### src/rtl/max_freq_amp_pkg.sv
// Shared widths and defaults for the spectrum peak detector.
// Latency: n/a (constants and a pure helper function only).
// Backpressure: none; the package holds no state.
package max_freq_amp_pkg;

  localparam int BIN_W  = 11;
  localparam int AMP_W  = 10;
  localparam int FREQ_W = 13;

  localparam logic [FREQ_W-1:0] FREQ_MAX = 13'd8191;

  localparam int DEF_BIN_HZ   = 8;
  localparam int DEF_MIN_BIN  = 1;
  localparam int DEF_LAST_BIN = 511;

  // Product width wide enough that bin * bin_hz never wraps, and always
  // at least one bit wider than the output so the overflow slice exists.
  function automatic int prod_width(input int bin_hz);
    int raw;
    raw = BIN_W + $clog2(bin_hz) + 1;
    return (raw > FREQ_W) ? raw : FREQ_W + 1;
  endfunction

endpackage

### src/rtl/max_freq_amp_peak_bin_to_hz.sv
// Converts an FFT bin index to Hz (bin * BIN_HZ), saturating at FREQ_MAX.
// Latency: combinational, zero cycles.
// Backpressure: none; pure function of i_bin.
// Ports: i_bin  [BIN_W-1:0]  bin index
//        o_hz   [FREQ_W-1:0] frequency in Hz, clamped to FREQ_MAX
module bin_to_hz
  import max_freq_amp_pkg::*;
#(
  parameter int BIN_HZ = DEF_BIN_HZ
) (
  input  logic [BIN_W-1:0]  i_bin,
  output logic [FREQ_W-1:0] o_hz
);

  localparam int PROD_W = prod_width(BIN_HZ);

  logic [PROD_W-1:0] w_prod;
  logic              w_ovf;

  assign w_prod = PROD_W'(i_bin) * PROD_W'(BIN_HZ);
  assign w_ovf  = |w_prod[PROD_W-1:FREQ_W];
  assign o_hz   = w_ovf ? FREQ_MAX : w_prod[FREQ_W-1:0];

endmodule

### src/rtl/max_freq_amp_peak.sv
// Spectrum peak detector: tracks the largest amplitude across a bin sweep
// and publishes its amplitude and frequency once per sweep.
// Latency: 1 clock from the LAST_BIN sample to max_amp/max_freq.
// Backpressure: none; one sample per clock is always accepted, outputs hold
// between commits.
// Optional: define MAX_FREQ_AMP_THRESH_EN to force 0/0 output when the
// committed peak amplitude is below THRESH.
// Ports: clock, reset_n (async active-low)
//        hcount    [10:0] bin index, amplitude [9:0] magnitude of that bin
//        max_freq  [12:0] Hz of last committed peak, max_amp [9:0] its amplitude
module max_freq_amp_peak
  import max_freq_amp_pkg::*;
#(
  parameter int               MIN_BIN  = DEF_MIN_BIN,
  parameter int               LAST_BIN = DEF_LAST_BIN,
  parameter int               BIN_HZ   = DEF_BIN_HZ,
  parameter logic [AMP_W-1:0] THRESH   = 10'd32
) (
  input  logic              clock,
  input  logic              reset_n,
  input  logic [BIN_W-1:0]  hcount,
  input  logic [AMP_W-1:0]  amplitude,
  output logic [FREQ_W-1:0] max_freq,
  output logic [AMP_W-1:0]  max_amp
);

`ifdef MAX_FREQ_AMP_THRESH_EN
  localparam logic THRESH_EN = 1'b1;
`else
  localparam logic THRESH_EN = 1'b0;
`endif

  logic [AMP_W-1:0]  r_run_amp;
  logic [BIN_W-1:0]  r_run_bin;
  logic [AMP_W-1:0]  r_max_amp;
  logic [FREQ_W-1:0] r_max_freq;

  logic              w_in_range;
  logic              w_last;
  logic              w_gt;
  logic [AMP_W-1:0]  w_cand_amp;
  logic [BIN_W-1:0]  w_cand_bin;
  logic [FREQ_W-1:0] w_cand_hz;
  logic              w_silent;

  assign w_in_range = (hcount >= BIN_W'(MIN_BIN)) && (hcount <= BIN_W'(LAST_BIN));
  assign w_last     = (hcount == BIN_W'(LAST_BIN));

  // Strict compare: on a tie the earlier (lower) bin is kept.
  assign w_gt       = (amplitude > r_run_amp);
  assign w_cand_amp = w_gt ? amplitude : r_run_amp;
  assign w_cand_bin = w_gt ? hcount    : r_run_bin;

  bin_to_hz #(
    .BIN_HZ (BIN_HZ)
  ) u_bin_to_hz (
    .i_bin (w_cand_bin),
    .o_hz  (w_cand_hz)
  );

  assign w_silent = THRESH_EN && (w_cand_amp < THRESH);

  always_ff @(posedge clock or negedge reset_n) begin
    if (!reset_n) begin
      r_run_amp  <= '0;
      r_run_bin  <= '0;
      r_max_amp  <= '0;
      r_max_freq <= '0;
    end else if (w_in_range) begin
      if (w_last) begin
        // Commit the sweep, including the LAST_BIN sample itself, and
        // restart the running max for the next sweep.
        r_max_amp  <= w_silent ? '0 : w_cand_amp;
        r_max_freq <= w_silent ? '0 : w_cand_hz;
        r_run_amp  <= '0;
        r_run_bin  <= '0;
      end else if (w_gt) begin
        r_run_amp  <= amplitude;
        r_run_bin  <= hcount;
      end
    end
  end

  assign max_amp  = r_max_amp;
  assign max_freq = r_max_freq;

endmodule

### config.mk
export PLATFORM = ihp-sg13g2
export DESIGN_NAME = max_freq_amp_peak
export DESIGN_NICKNAME = d
export VERILOG_FILES = /design/src/rtl/max_freq_amp_pkg.sv /design/src/rtl/max_freq_amp_peak_bin_to_hz.sv /design/src/rtl/max_freq_amp_peak.sv
export SDC_FILE = /design/constraint.sdc
export NUM_CORES = 1
export LEC_CHECK = 0
export BUFFER_PORTS_ARGS = -buffer_cell sg13g2_buf_2
export CAP_MARGIN = 20
export CORE_MARGIN = 20
export CORE_UTILIZATION = 26
export CTS_BUF_LIST = sg13g2_buf_8 sg13g2_buf_16
export DETAILED_ROUTE_END_ITERATION = 16
export SETUP_SLACK_MARGIN = 0.02
export SLEW_MARGIN = 15
export SYNTH_ARGS = -nofsm -noshare
export SYNTH_HDL_FRONTEND = slang
export SYNTH_HIERARCHICAL = 1
export SYNTH_SLANG_ARGS = --single-unit
### constraint.sdc
create_clock -name clock -period 2.1 [get_ports clock]
set_clock_uncertainty 0.2 [all_clocks]
set_input_delay 0.105 -clock clock [delete_from_list [all_inputs] [get_ports clock]]
set_output_delay 0.105 -clock clock [all_outputs]
set_load 0.05 [all_outputs]
Yosys cells after proc, flatten, opt, wreduce, memory -nomap -nowiden
Cells that the tools add are included.
{"block": "totals", "memories": 0, "register_bits": 44, "mem_bits_rw": 0, "latchBits": 0, "wordCells": 15, "out_inout_bits": 23, "rom_bits": 0, "inputBits": 23}
{"block": "op_classes", "shifts": 0, "mul": 0, "n_bitwise": 0, "n_eq_ne": 1, "n_addsub": 0, "order_cmp": 3, "n_reduce_logical": 2, "div_mod_pow": 0, "mux": 5}
{"operator": "$mux W11", "count": 2}
{"operator": "$mux W10", "count": 2}
{"operator": "$mux W13", "count": 1}
{"operator": "$eq A11 B9 Y1 const B", "count": 1}
{"operator": "$ge A11 B1 Y1 const B", "count": 1}
{"operator": "$le A11 B9 Y1 const B", "count": 1}
{"operator": "$gt A10 B10 Y1", "count": 1}
{"operator": "$reduce_and A2 Y1", "count": 1}
{"operator": "$logic_and A1 B1 Y1", "count": 1}

Logic depth before layout (Yosys ltp)
Gate-level depths: netlist of the first run.
{"block": "logic_depth", "depth_word": 3, "mapped_depth": 10, "depth_no_buf": 8}

Hierarchy
Netlist of the first run, hierarchy kept.
{"mod": "max_freq_amp_peak", "area_per_inst_um2": 4062.4, "cells_each": 215, "n_inst": 1}
{"mod": "bin_to_hz", "area_per_inst_um2": 112.5, "cells_each": 13, "n_inst": 1}

Worst setup path before layout of the first run
OpenSTA, ideal clock, no wires.
{"block": "synth_path", "kind": "register to register", "from": "reg r_run_amp[9]", "to": "reg r_max_freq[10], in the netlist max_freq[10]", "path_buffers": 2, "setup_slack_ns": 0.305, "path_stages_with_launch": 11, "synth_period_minus_slack_ns": 1.795, "arrival_time_ns": 1.472, "required_time_ns": 1.777, "path_cell_list": "dfrbpq_1 xor2_1 nor4_2 nand4_1 or2_1 o21ai_1 buf_8 buf_2 mux2_1 or2_1 mux2_1"}
{"block": "synth_between", "elab_chain_cells": 3}
{"element": "from (decl)", "line": "max_freq_amp_peak.sv:33", "source": "logic [AMP_W-1:0] r_run_amp;"}
{"element": "from (signal assigned)", "line": "max_freq_amp_peak.sv:78", "source": "r_run_amp <= amplitude;"}
{"element": "$gt A10 B10 Y1", "line": "max_freq_amp_peak.sv:50", "source": "assign w_gt = (amplitude > r_run_amp);"}
{"element": "$mux W11"}
{"element": "via w_cand_bin[7]", "line": "max_freq_amp_peak.sv:42", "source": "logic [BIN_W-1:0] w_cand_bin;"}
{"element": "$mux W13", "line": "max_freq_amp_peak_bin_to_hz.sv:22", "source": "assign o_hz = w_ovf ? FREQ_MAX : w_prod[FREQ_W-1:0];"}
{"element": "via w_cand_hz[10]", "line": "max_freq_amp_peak.sv:43", "source": "logic [FREQ_W-1:0] w_cand_hz;"}
{"element": "to (signal assigned)", "line": "max_freq_amp_peak.sv:74", "source": "r_max_freq <= w_silent ? '0 : w_cand_hz;"}
{"element": "to (decl)", "line": "max_freq_amp_peak.sv:36", "source": "logic [FREQ_W-1:0] r_max_freq;"}
The timed path passes the listed nets, and every way through them passes these cells.
A chain may end at the register's enable or synchronous reset.

Worst setup path in the final report of the first run
{"block": "layout_path", "from": "in amplitude[4]", "to": "reg r_max_freq[12], in the netlist max_freq[12]"}
{"block": "layout_between", "elab_chain_cells": 3}
{"element": "from (decl)", "line": "max_freq_amp_peak.sv:22", "source": "input logic [AMP_W-1:0] amplitude,"}
{"element": "$gt A10 B10 Y1", "line": "max_freq_amp_peak.sv:50"}
{"element": "$mux W11"}
{"element": "via w_cand_bin[10]", "line": "max_freq_amp_peak.sv:42"}
{"element": "$mux W13", "line": "max_freq_amp_peak_bin_to_hz.sv:22"}
{"element": "via w_cand_hz[12]", "line": "max_freq_amp_peak.sv:43"}
The timed path passes the listed nets, and every way through them passes these cells.

==> results of run 1 <==
==> sequential cells by signal, summed over array words and instances, names as in the netlist <==
register / flops
r_run_amp: 10
max_freq: 13
r_run_bin: 11
max_amp: 10
==> cells in the final DEF (no fill, tap or decap), types with 2 or more instances in the layout <==
cell type and n:
xnor2_1 2, buf_1 17, buf_8 11, nor3_1 3, nand2b_1 9, nor4_2 4, inv_1 27, or2_1 12
buf_2 49, a221oi_1 2, nand2_1 20, or3_1 2, nand4_1 3, a21oi_1 3, mux2_1 39, a21oi_2 3
xor2_1 2, o21ai_1 23, dfrbpq_1 44, dlygate4sd3_1 20, nor2_1 7, nand3_1 3, nor2b_1 4
==> cell type report <==
cell class / instances / area [sq um] / share of cell area (%)
timing repair buffer: 89 / 956 / 18.0
sequential: 44 / 2160 / 40.6
multi-input combinational: 151 / 1830 / 34.6
clock inverter: 4 / 21.8 / 0.410
inverter: 23 / 125 / 2.36
clock buffer: 9 / 212 / 4.00
==> cells by family after synthesis <==
group | synth area share [%]
flip-flops | 51.6
buffers and inverters | 5.56
AND/OR/NAND/NOR | 16.3
AO/OA/AOI/OAI | 7.69
multiplexers | 17.4
XOR/XNOR | 1.39
==> where the power goes <==
| group | switching [uW] | internal (uW) |
|---|---|---|
| clock network | 211 | 320 |
| logic | 303 | 403 |
| registers | 78.5 | 1370 |
==> metrics by stage <==
stage               utilization (%)  cells
CTS                            34.1    316
detailed placement             30.5    283
global route                   34.7    320
global placement               30.5    283
floorplan                         -    228
finish                         34.7    320
==> path summary, 6_finish.rpt <==
check | end | depth (start not counted) | slack, ns | start
max | max_freq[12] | 11 | 0.11 | amplitude[4]
min | r_run_bin[10] | 1 | 0.08 | r_run_bin[10]
max reg2reg | r_run_bin[2] | 9 | 0.29 | r_run_amp[6]
min reg2reg | r_run_bin[10] | 1 | 0.08 | r_run_bin[10]
max in group asynchronous | max_amp[5] | 4 | 0.88 | reset_n
min in group asynchronous | r_run_bin[3] | 2 | 0.26 | reset_n
==> worst reg2reg max path, delay by kind of cell, from the launching register on <==
kind	cells	stage delay, ns
compound gates	4	0.59
flops	1	0.19
simple gates	3	0.35
buf+inv	2	0.34
==> timing repair <==
action | 4_1_cts | 5_1_grt
gates resized for setup | 0 | 8
endpoints found under the setup margin | 0 | 27
setup buffers | 0 | 4
hold buffers | 20 | 0
hold endpoints to repair | 21 | 0
==> per-layer routing <==
metal | part of all wire [%] | GRT usage, %
Metal3 | 44 | 6.37
Metal4 | 1.8 | 0
Metal2 | 54 | 10.6
Metal5 | 0 | 0
==> impl_metrics.csv, run 1 <==
group,metric,value,unit
synth,ys_types,29,
synth,synth_fp_nets,251,
placed_design,portBuffers,45,
timing,fmax,503,MHz
die,initial_utilization,27.3,%
die,coreArea,0.0153,sq mm
die,fp.dieW,167,um
die,taps,0,
run_status,outcome,"finished, final reports clean",
detailed_routing,viasPerCell,5.70,
placed_design,pre_cts_ws,0.207,ns
die,fp.dieH,167,um
pwr,p_leak,0.649,uW
timing,holdWs,0.0761,ns
detailed_routing,first_iter_violations,77,
pwr,peakVddDrop,6.85,mV
critical_path,critPathTopFamily,"buffers and inverters",
detailed_routing,post-route-drc-count,0,
synth,ys_seq_area_share,51.6,%
critical_path,arrival,1.84,ns
timing,period_share,94.6,%
clock_tree,cts_tree,"done",
detailed_routing,drtAntennaViolNets,0,
timing,finalHoldViolCount,0,
placed_design,gp_congestion,0.493,
global_routing,grt_pass1_wl,12700,um
global_routing,grt_max_degree,9,
final_layout,syn2layout_area_growth,27.1,%
timing,setup_tns,0,ns
critical_path,required,1.96,ns
timing,finalSetupViolations,0,
timing,finalMaxSlewViolations,0,
global_routing,antenna_found_initial,0,
placed_design,dpl_cell_area,0.00465,sq mm
synth,yosysMostFrequentCell,"dfrbpq_1",
global_routing,overflow,0,
detailed_routing,vias,1823,
final_layout,fillCellCount,1006,
synth,synth_top_area_share,51.6,%
min_path,hold_path.class,"flop to flop",
synth,synth_commonest_cells,"44 x dfrbpq_1, 40 x mux2_1, 23 x inv_1, 23 x o21ai_1, 20 x nand2_1",
timing,worst_pin_slew,0.297,ns
detailed_routing,dr.pass1.iters,4,
final_layout,final_nets,341,
critical_path,end_kind,"flop",
synth,yosys_warnings,4,
timing,worst_slack,0.113,ns
die,rows,32,
critical_path,slowest_delay,0.36,ns
run,maxCapViolCount,0,
critical_path,path_class,"primary input to flop",
global_routing,grt_pass1_vias,1917,
synth,synth_top_cell_by_area,"dfrbpq_1",
clock_tree,cts_buffer_depth,2,
synth,avgSynthCellArea,18.3,sq um
synth,netlist_area,0.00417,sq mm
detailed_routing,metal2Wirelength,4460,um
synth,ys_seq_elements,44,
timing,min_period,1.99,ns
critical_path,worstSetupStartpointType,"primary input",
clock_tree,numCtsBuffers,9,
critical_path,cp_slowest_cell,"dlygate4sd3_1",
final_layout,drive_above_1_share,22.2,%
pwr,p_per_area,506,mW/mm^2
global_routing,track_usage,4.12,%
critical_path,worstPathCellList,"dlygate4sd3_1 -> buf_2 -> nand2b_2 -> and2_1 -> a221oi_1 -> a21oi_2 -> o21ai_1 -> mux2_2 -> buf_1 -> or2_1 -> mux2_1",
critical_path,cp_max_fo,6,
timing,worst_slew_margin_rel,88.2,%
detailed_routing,metal4_length,148,um
synth,synth_cells,228,
synth,synth_ff_type,"dfrbpq_1",
detailed_routing,wl_per_cell,25.7,um
detailed_routing,totalWireLength,8210,um
synth,ys_top_cells_by_area,"dfrbpq_1 52%, mux2_1 17%, o21ai_1 5.0%",
clock_tree,cts_sinks,44,
critical_path,path_buf_inv,3,
die,ios,46,
timing,drv_fanout,0,
die,die_area,0.0278,sq mm
pwr,design_power_total,2690,uW
placed_design,dp_hpwl,6320,um
clock_tree,path_clk_slew,0.03,ns
clock_tree,htree_levels,3,
clock_tree,cts-root-buf,"buf_8",
detailed_routing,dr_wl_metal3,3600,um
timing,grt_setup_unrepaired,"no",
clock_tree,insertion_delay,0.17,ns
final_layout,stdcell_area,0.00531,sq mm
final_layout,num_antenna_cells,0,
(Power assumes the default switching activity.)
==> inputs of run 2 (changes only) <==
--- a/config.mk
+++ b/config.mk
@@ -8,9 +8,10 @@
 export BUFFER_PORTS_ARGS = -buffer_cell sg13g2_buf_2
 export CAP_MARGIN = 20
 export CORE_MARGIN = 20
-export CORE_UTILIZATION = 26
+export CORE_UTILIZATION = 56
 export CTS_BUF_LIST = sg13g2_buf_8 sg13g2_buf_16
 export DETAILED_ROUTE_END_ITERATION = 16
+export PLACE_DENSITY = 0.82
 export SETUP_SLACK_MARGIN = 0.02
 export SLEW_MARGIN = 15
 export SYNTH_ARGS = -nofsm -noshare
==> run 2 against run 1 <==
Fmax fell by 0.60%. Die area fell by 43%. Register-to-register slack got worse by 0.09 ns. Critical path depth rose by 1. Worst hold slack got worse by 0.072 ns. Largest power group unchanged.
==> impl_metrics.csv, run 2 (same netlist as run 1, synthesis figures left out) <==
group,metric,value,unit
run_status,outcome,"finished, final reports clean",
final_layout,regArea,0.00216,sq mm
critical_path,critPathTopFamily,"buffers and inverters",
detailed_routing,vias,1850,
detailed_routing,dr_wl_metal3,3300,um
detailed_routing,drtAntennaViolNets,0,
die,coreArea,0.00715,sq mm
placed_design,portBuffers,45,
timing,drv_fanout,0,
clock_tree,cts_sinks,44,
global_routing,grt_pass1_vias,1947,
detailed_routing,post-route-drc-count,0,
final_layout,utilization,73.0,%
detailed_routing,dr.pass1.iters,4,
timing,min_period,2.00,ns
critical_path,required,1.95,ns
critical_path,worstSetupStartpointType,"primary input",
clock_tree,numCtsBuffers,9,
detailed_routing,viasPerCell,5.80,
timing,finalSetupViolations,0,
critical_path,arrival,1.85,ns
pwr,combPwrFrac,25.0,%
detailed_routing,totalWireLength,7740,um
global_routing,grt_max_degree,9,
die,fp.dieW,126,um
die,ios,46,
critical_path,worstPathCellList,"dlygate4sd3_1 -> buf_2 -> xnor2_1 -> and3_1 -> nand4_1 -> or2_1 -> o21ai_1 -> buf_2 -> buf_4 -> mux2_1 -> or2_1 -> mux2_1",
min_path,hold_path.class,"primary input to flop",
pwr,switchingPower,594,uW
pwr,p_int,2060,uW
final_layout,final_nets,340,
global_routing,track_usage,6.84,%
global_routing,overflow,0,
placed_design,pre_cts_ws,0.122,ns
timing,worst_slack,0.101,ns
critical_path,cp_slowest_cell,"dlygate4sd3_1",
global_routing,antenna_found_initial,0,
clock_tree,cts_setup_buffers,0,
placed_design,dp_hpwl,5730,um
die,fp.dieH,126,um
pwr,power_frac_seq,54.8,%
detailed_routing,wl_per_cell,24.3,um
detailed_routing,first_iter_violations,87,
clock_tree,htree_levels,3,
critical_path,path_buf_inv,4,
critical_path,end_kind,"flop",
final_layout,final_common_cell,"buf_2",
critical_path,slowest_delay,0.36,ns
final_layout,largest_reg_flops,13,
clock_tree,cts_buffer_depth,2,
detailed_routing,metal4_length,111,um
final_layout,num_antenna_cells,0,
detailed_routing,metal2Wirelength,4330,um
die,die_area,0.0160,sq mm
global_routing,grt_pass1_wl,12200,um
final_layout,fillCellCount,304,
timing,grt_setup_unrepaired,"no",
pwr,swShare,22.4,%
timing,finalMaxSlewViolations,0,
final_layout,multiInputGateArea,0.00179,sq mm
pwr,p_per_area,509,mW/mm^2
final_layout,syn2layout_area_growth,24.9,%
die,rows,22,
timing,setup_tns,0,ns
timing,fmax,500,MHz
timing,holdWs,0.00448,ns
pwr,peakVddDrop,3.14,mV
pwr,p_leak,0.161,uW
timing,period_share,95.2,%
placed_design,gp_congestion,0.492,
clock_tree,cts-root-buf,"buf_8",
die,taps,0,
timing,worst_pin_slew,0.457,ns
clock_tree,insertion_delay,0.17,ns
die,initial_utilization,58.4,%
run,maxCapViolCount,0,
timing,worst_slew_margin_rel,81.8,%
pwr,p_clk_share,20.2,%
final_layout,drive_above_1_share,19.1,%
clock_tree,cts_tree,"done",
final_layout,final_cell_mix,"47 x buf_2, 44 x dfrbpq_1, 40 x mux2_1, 27 x inv_1, 23 x o21ai_1",
timing,finalHoldViolCount,0,
critical_path,path_class,"primary input to flop",
clock_tree,path_clk_slew,0.03,ns
critical_path,cp_max_fo,8,
==> run 2: cell types whose count changed in the layout (fill, tap and decap cells not counted), sizes merged <==
cell,before,now
buf,78,77
==> run 2: cell type report <==
type / instances / share of cell area [%]
Sequential cell: 44 / 41.3
Multi-Input combinational cell: 151 / 34.3
Timing Repair Buffer: 88 / 17.5
Clock buffer: 9 / 4.07
Inverter: 23 / 2.40
Clock inverter: 4 / 0.418
==> run 2: power groups by stage <==
stage	combinational [uW]	clock (uW)	sequential [uW]
after detailed placement	624	0	1460
after global routing	720	574	1470
after floorplan	505	0	1450
final	663	536	1450
after global placement	607	0	1460
after CTS	650	540	1450
==> run 2: final timing paths <==
kind | to | slack, ns | depth (start not counted) | from
worst max-delay path | max_freq[9] | 0.10 | 12 | amplitude[3]
worst min-delay path | max_amp[9] | 0.004 | 3 | amplitude[9]
worst max register to register | max_freq[9] | 0.20 | 10 | r_run_amp[7]
worst min register to register | r_run_bin[10] | 0.08 | 1 | r_run_bin[10]
max in group asynchronous | r_run_bin[3] | 0.84 | 4 | reset_n
min in group asynchronous | max_freq[12] | 0.34 | 2 | reset_n
==> run 2: through the flow <==
| stage | area (sq um) | cells | total power [uW] |
|---|---|---|---|
| 2_1_floorplan | 4170 | 228 | 1960 |
| 3_3_place_gp | 4640 | 286 | 2060 |
| 3_5_place_dp | 4640 | 286 | 2090 |
| 4_1_cts | 5210 | 319 | 2640 |
| 5_1_grt | 5210 | 319 | 2760 |
| 6_report | 5210 | 319 | 2650 |
==> run 2: per-layer routing <==
layer / track usage [%] / share of wire (%) / vias to the layer above
Metal1: - / - / 987
Metal3: 10.5 / 43 / 26
Metal4: 0 / 1.4 / 0
Metal2: 17.8 / 56 / 837
Metal5: 0 / 0 / -
==> run 2: timing repair <==
item | 4_1_cts | 5_1_grt
setup endpoints to repair | 0 | 15
endpoints found under the hold margin | 23 | 0
resized for setup | 0 | 3
hold buffers | 20 | 0
==> run 2: worst register-to-register path, stage delays in order, from the launching register on <==
cell and delay, ns:
dfrbpq_1 0.20, xor2_1 0.12, nor4_2 0.15, nand4_1 0.22
or2_1 0.16, o21ai_1 0.06, buf_2 0.15, buf_4 0.14
mux2_1 0.17, or2_1 0.11, mux2_1 0.11
==> inputs of run 3 (changes only) <==
==> constraint.sdc (replaced) <==
create_clock -name clock -period 2.05 [get_ports clock]
set_clock_uncertainty 0.2 [all_clocks]
set_input_delay 0.1025 -clock clock [delete_from_list [all_inputs] [get_ports clock]]
set_output_delay 0.1025 -clock clock [all_outputs]
set_load 0.05 [all_outputs]
==> run 3 against run 2 <==
Routed wire length shrank 1.7%. Non-clock buffer count increased by 2. Power is 3.0% higher. Combinational power grew 5.1%. Die area did not move. Critical path type unchanged. Sequential power grew 3%. Worst setup slack got worse by 0.040 ns. Design area up 0.59%. Critical endpoint is now max_freq[4]. Critical path depth stayed put. Largest power group unchanged.
==> impl_metrics.csv, run 3 (same netlist as run 1, synthesis figures left out) <==
group,metric,value,unit
final_layout,num_antenna_cells,0,
pwr,power_frac_seq,54.5,%
final_layout,largest_reg_flops,13,
pwr,switchingPower,611,uW
die,initial_utilization,58.4,%
final_layout,final_cell_mix,"48 x buf_2, 44 x dfrbpq_1, 40 x mux2_1, 27 x inv_1, 23 x o21ai_1",
final_layout,fillCellCount,300,
critical_path,cp_slowest_cell,"dlygate4sd3_1",
clock_tree,path_clk_slew,0.03,ns
run_status,outcome,"finished, final reports clean",
pwr,swShare,22.4,%
critical_path,slowest_delay,0.36,ns
detailed_routing,wl_per_cell,23.7,um
placed_design,gp_congestion,0.495,
pwr,p_leak,0.160,uW
pwr,peakVddDrop,4.11,mV
final_layout,syn2layout_area_growth,25.6,%
detailed_routing,first_iter_violations,68,
pwr,p_per_area,521,mW/mm^2
critical_path,worstSetupStartpointType,"primary input",
critical_path,r2r_cells,10,
pwr,p_clk_share,20.0,%
timing,holdWs,0.0344,ns
clock_tree,cts-root-buf,"buf_8",
timing,finalMaxSlewViolations,0,
timing,drv_fanout,0,
die,fp.dieW,126,um
global_routing,overflow,0,
critical_path,r2r-start,"r_run_amp[6]",
detailed_routing,totalWireLength,7610,um
global_routing,track_usage,6.62,%
critical_path,end_kind,"flop",
pwr,p_int,2120,uW
die,rows,22,
timing,period_share,97.0,%
placed_design,portBuffers,45,
timing,worst_slew_margin_rel,83.5,%
critical_path,required,1.91,ns
final_layout,regArea,0.00216,sq mm
detailed_routing,post-route-drc-count,0,
critical_path,endpoint,"max_freq[4]",
final_layout,multiInputGateArea,0.00179,sq mm
detailed_routing,drtAntennaViolNets,0,
clock_tree,cts_sinks,44,
timing,finalSetupViolations,0,
timing,finalHoldViolCount,0,
run,maxCapViolCount,0,
global_routing,grt_pass1_wl,11600,um
pwr,combPwrFrac,25.5,%
die,die_area,0.0160,sq mm
critical_path,path_class,"primary input to flop",
critical_path,r2r_setup_slack,0.14,ns
clock_tree,cts_buffer_depth,2,
clock_tree,numCtsBuffers,9,
min_path,hold_path.class,"primary input to flop",
clock_tree,cts_tree,"done",
global_routing,antenna_found_initial,0,
detailed_routing,vias,1855,
critical_path,arrival,1.85,ns
timing,grt_setup_unrepaired,"no",
critical_path,worstPathCellList,"dlygate4sd3_1 -> buf_2 -> nand2b_1 -> and4_1 -> nand4_1 -> or2_1 -> o21ai_1 -> buf_1 -> buf_2 -> mux2_1 -> or2_1 -> mux2_1",
final_layout,final_nets,342,
critical_path,r2r_end,"r_run_bin[7]",
placed_design,dp_hpwl,5490,um
timing,setup_tns,0,ns
die,taps,0,
global_routing,grt_max_degree,9,
detailed_routing,dr.pass1.iters,4,
timing,worst_pin_slew,0.413,ns
global_routing,grt_pass1_vias,1946,
timing,min_period,1.99,ns
die,fp.dieH,126,um
clock_tree,htree_levels,3,
die,ios,46,
detailed_routing,viasPerCell,5.78,
timing,fmax,503,MHz
critical_path,cp_max_fo,8,
die,coreArea,0.00715,sq mm
critical_path,crit_start,"amplitude[5]",
clock_tree,insertion_delay,0.17,ns
final_layout,final_common_cell,"buf_2",
final_layout,drive_above_1_share,19.9,%
run 3: worst min-delay path by stage:
stage,depth (start not counted),startpoint,to,slack (ns)
floorplan,0,reset_n,max_amp[0],-0.002
global placement,1,r_run_bin[10],r_run_bin[10],0.07
detailed placement,1,r_run_bin[10],r_run_bin[10],0.07
CTS,3,amplitude[2],max_amp[2],0.03
global route,3,amplitude[2],max_amp[2],0.04
finish,4,amplitude[7],max_amp[7],0.03
run 3: metal layers:
layer	global-route usage [%]	vias to the layer above	wire length [um]
Metal1	-	991	-
Metal2	17.6	832	4200
Metal3	9.86	32	3230
Metal4	0	0	180
Metal5	0	-	0
run 3: per-stage QoR:
stage / cells / total power [uW] / area (sq um) / worst slack (ns) / util [%]
2_1_floorplan: 228 / 2010 / 4170 / 0.255 / -
3_3_place_gp: 283 / 2110 / 4630 / 0.122 / 64.8
3_5_place_dp: 283 / 2130 / 4630 / 0.0829 / 64.8
4_1_cts: 316 / 2700 / 5190 / 0.0345 / 72.6
5_1_grt: 321 / 2850 / 5250 / 0.00282 / 73.4
6_report: 321 / 2730 / 5250 / 0.0613 / 73.4
run 3: layout make-up:
| cell class | instances | area share [%] |
|---|---|---|
| multi-input combinational | 151 | 34.1 |
| timing repair buffer | 90 | 18.0 |
| inverter | 23 | 2.39 |
| clock inverter | 4 | 0.415 |
| clock buffer | 9 | 4.05 |
| sequential | 44 | 41.1 |
run 3: critical path: cells and delay by family:
family          cells  cell delay, ns
mux                 2            0.30
simple gates        5            0.64
compound gates      1            0.06
buf+inv             4            0.75
run 3: power by group through the flow:
stage	Sequential, uW	Combinational, uW	Clock [uW]
final	1490	697	547
after global routing	1510	756	585
after CTS	1490	660	555
after detailed placement	1500	632	0
after global placement	1490	618	0
after floorplan	1490	517	0
run 3: what timing repair did:
| action | 4_1_cts | 5_1_grt |
|---|---|---|
| hold buffers | 20 | 0 |
| endpoints found under the hold margin | 24 | 0 |
| setup buffers | 0 | 5 |
| setup endpoints to repair | 0 | 27 |
| gates resized for setup | 0 | 4 |
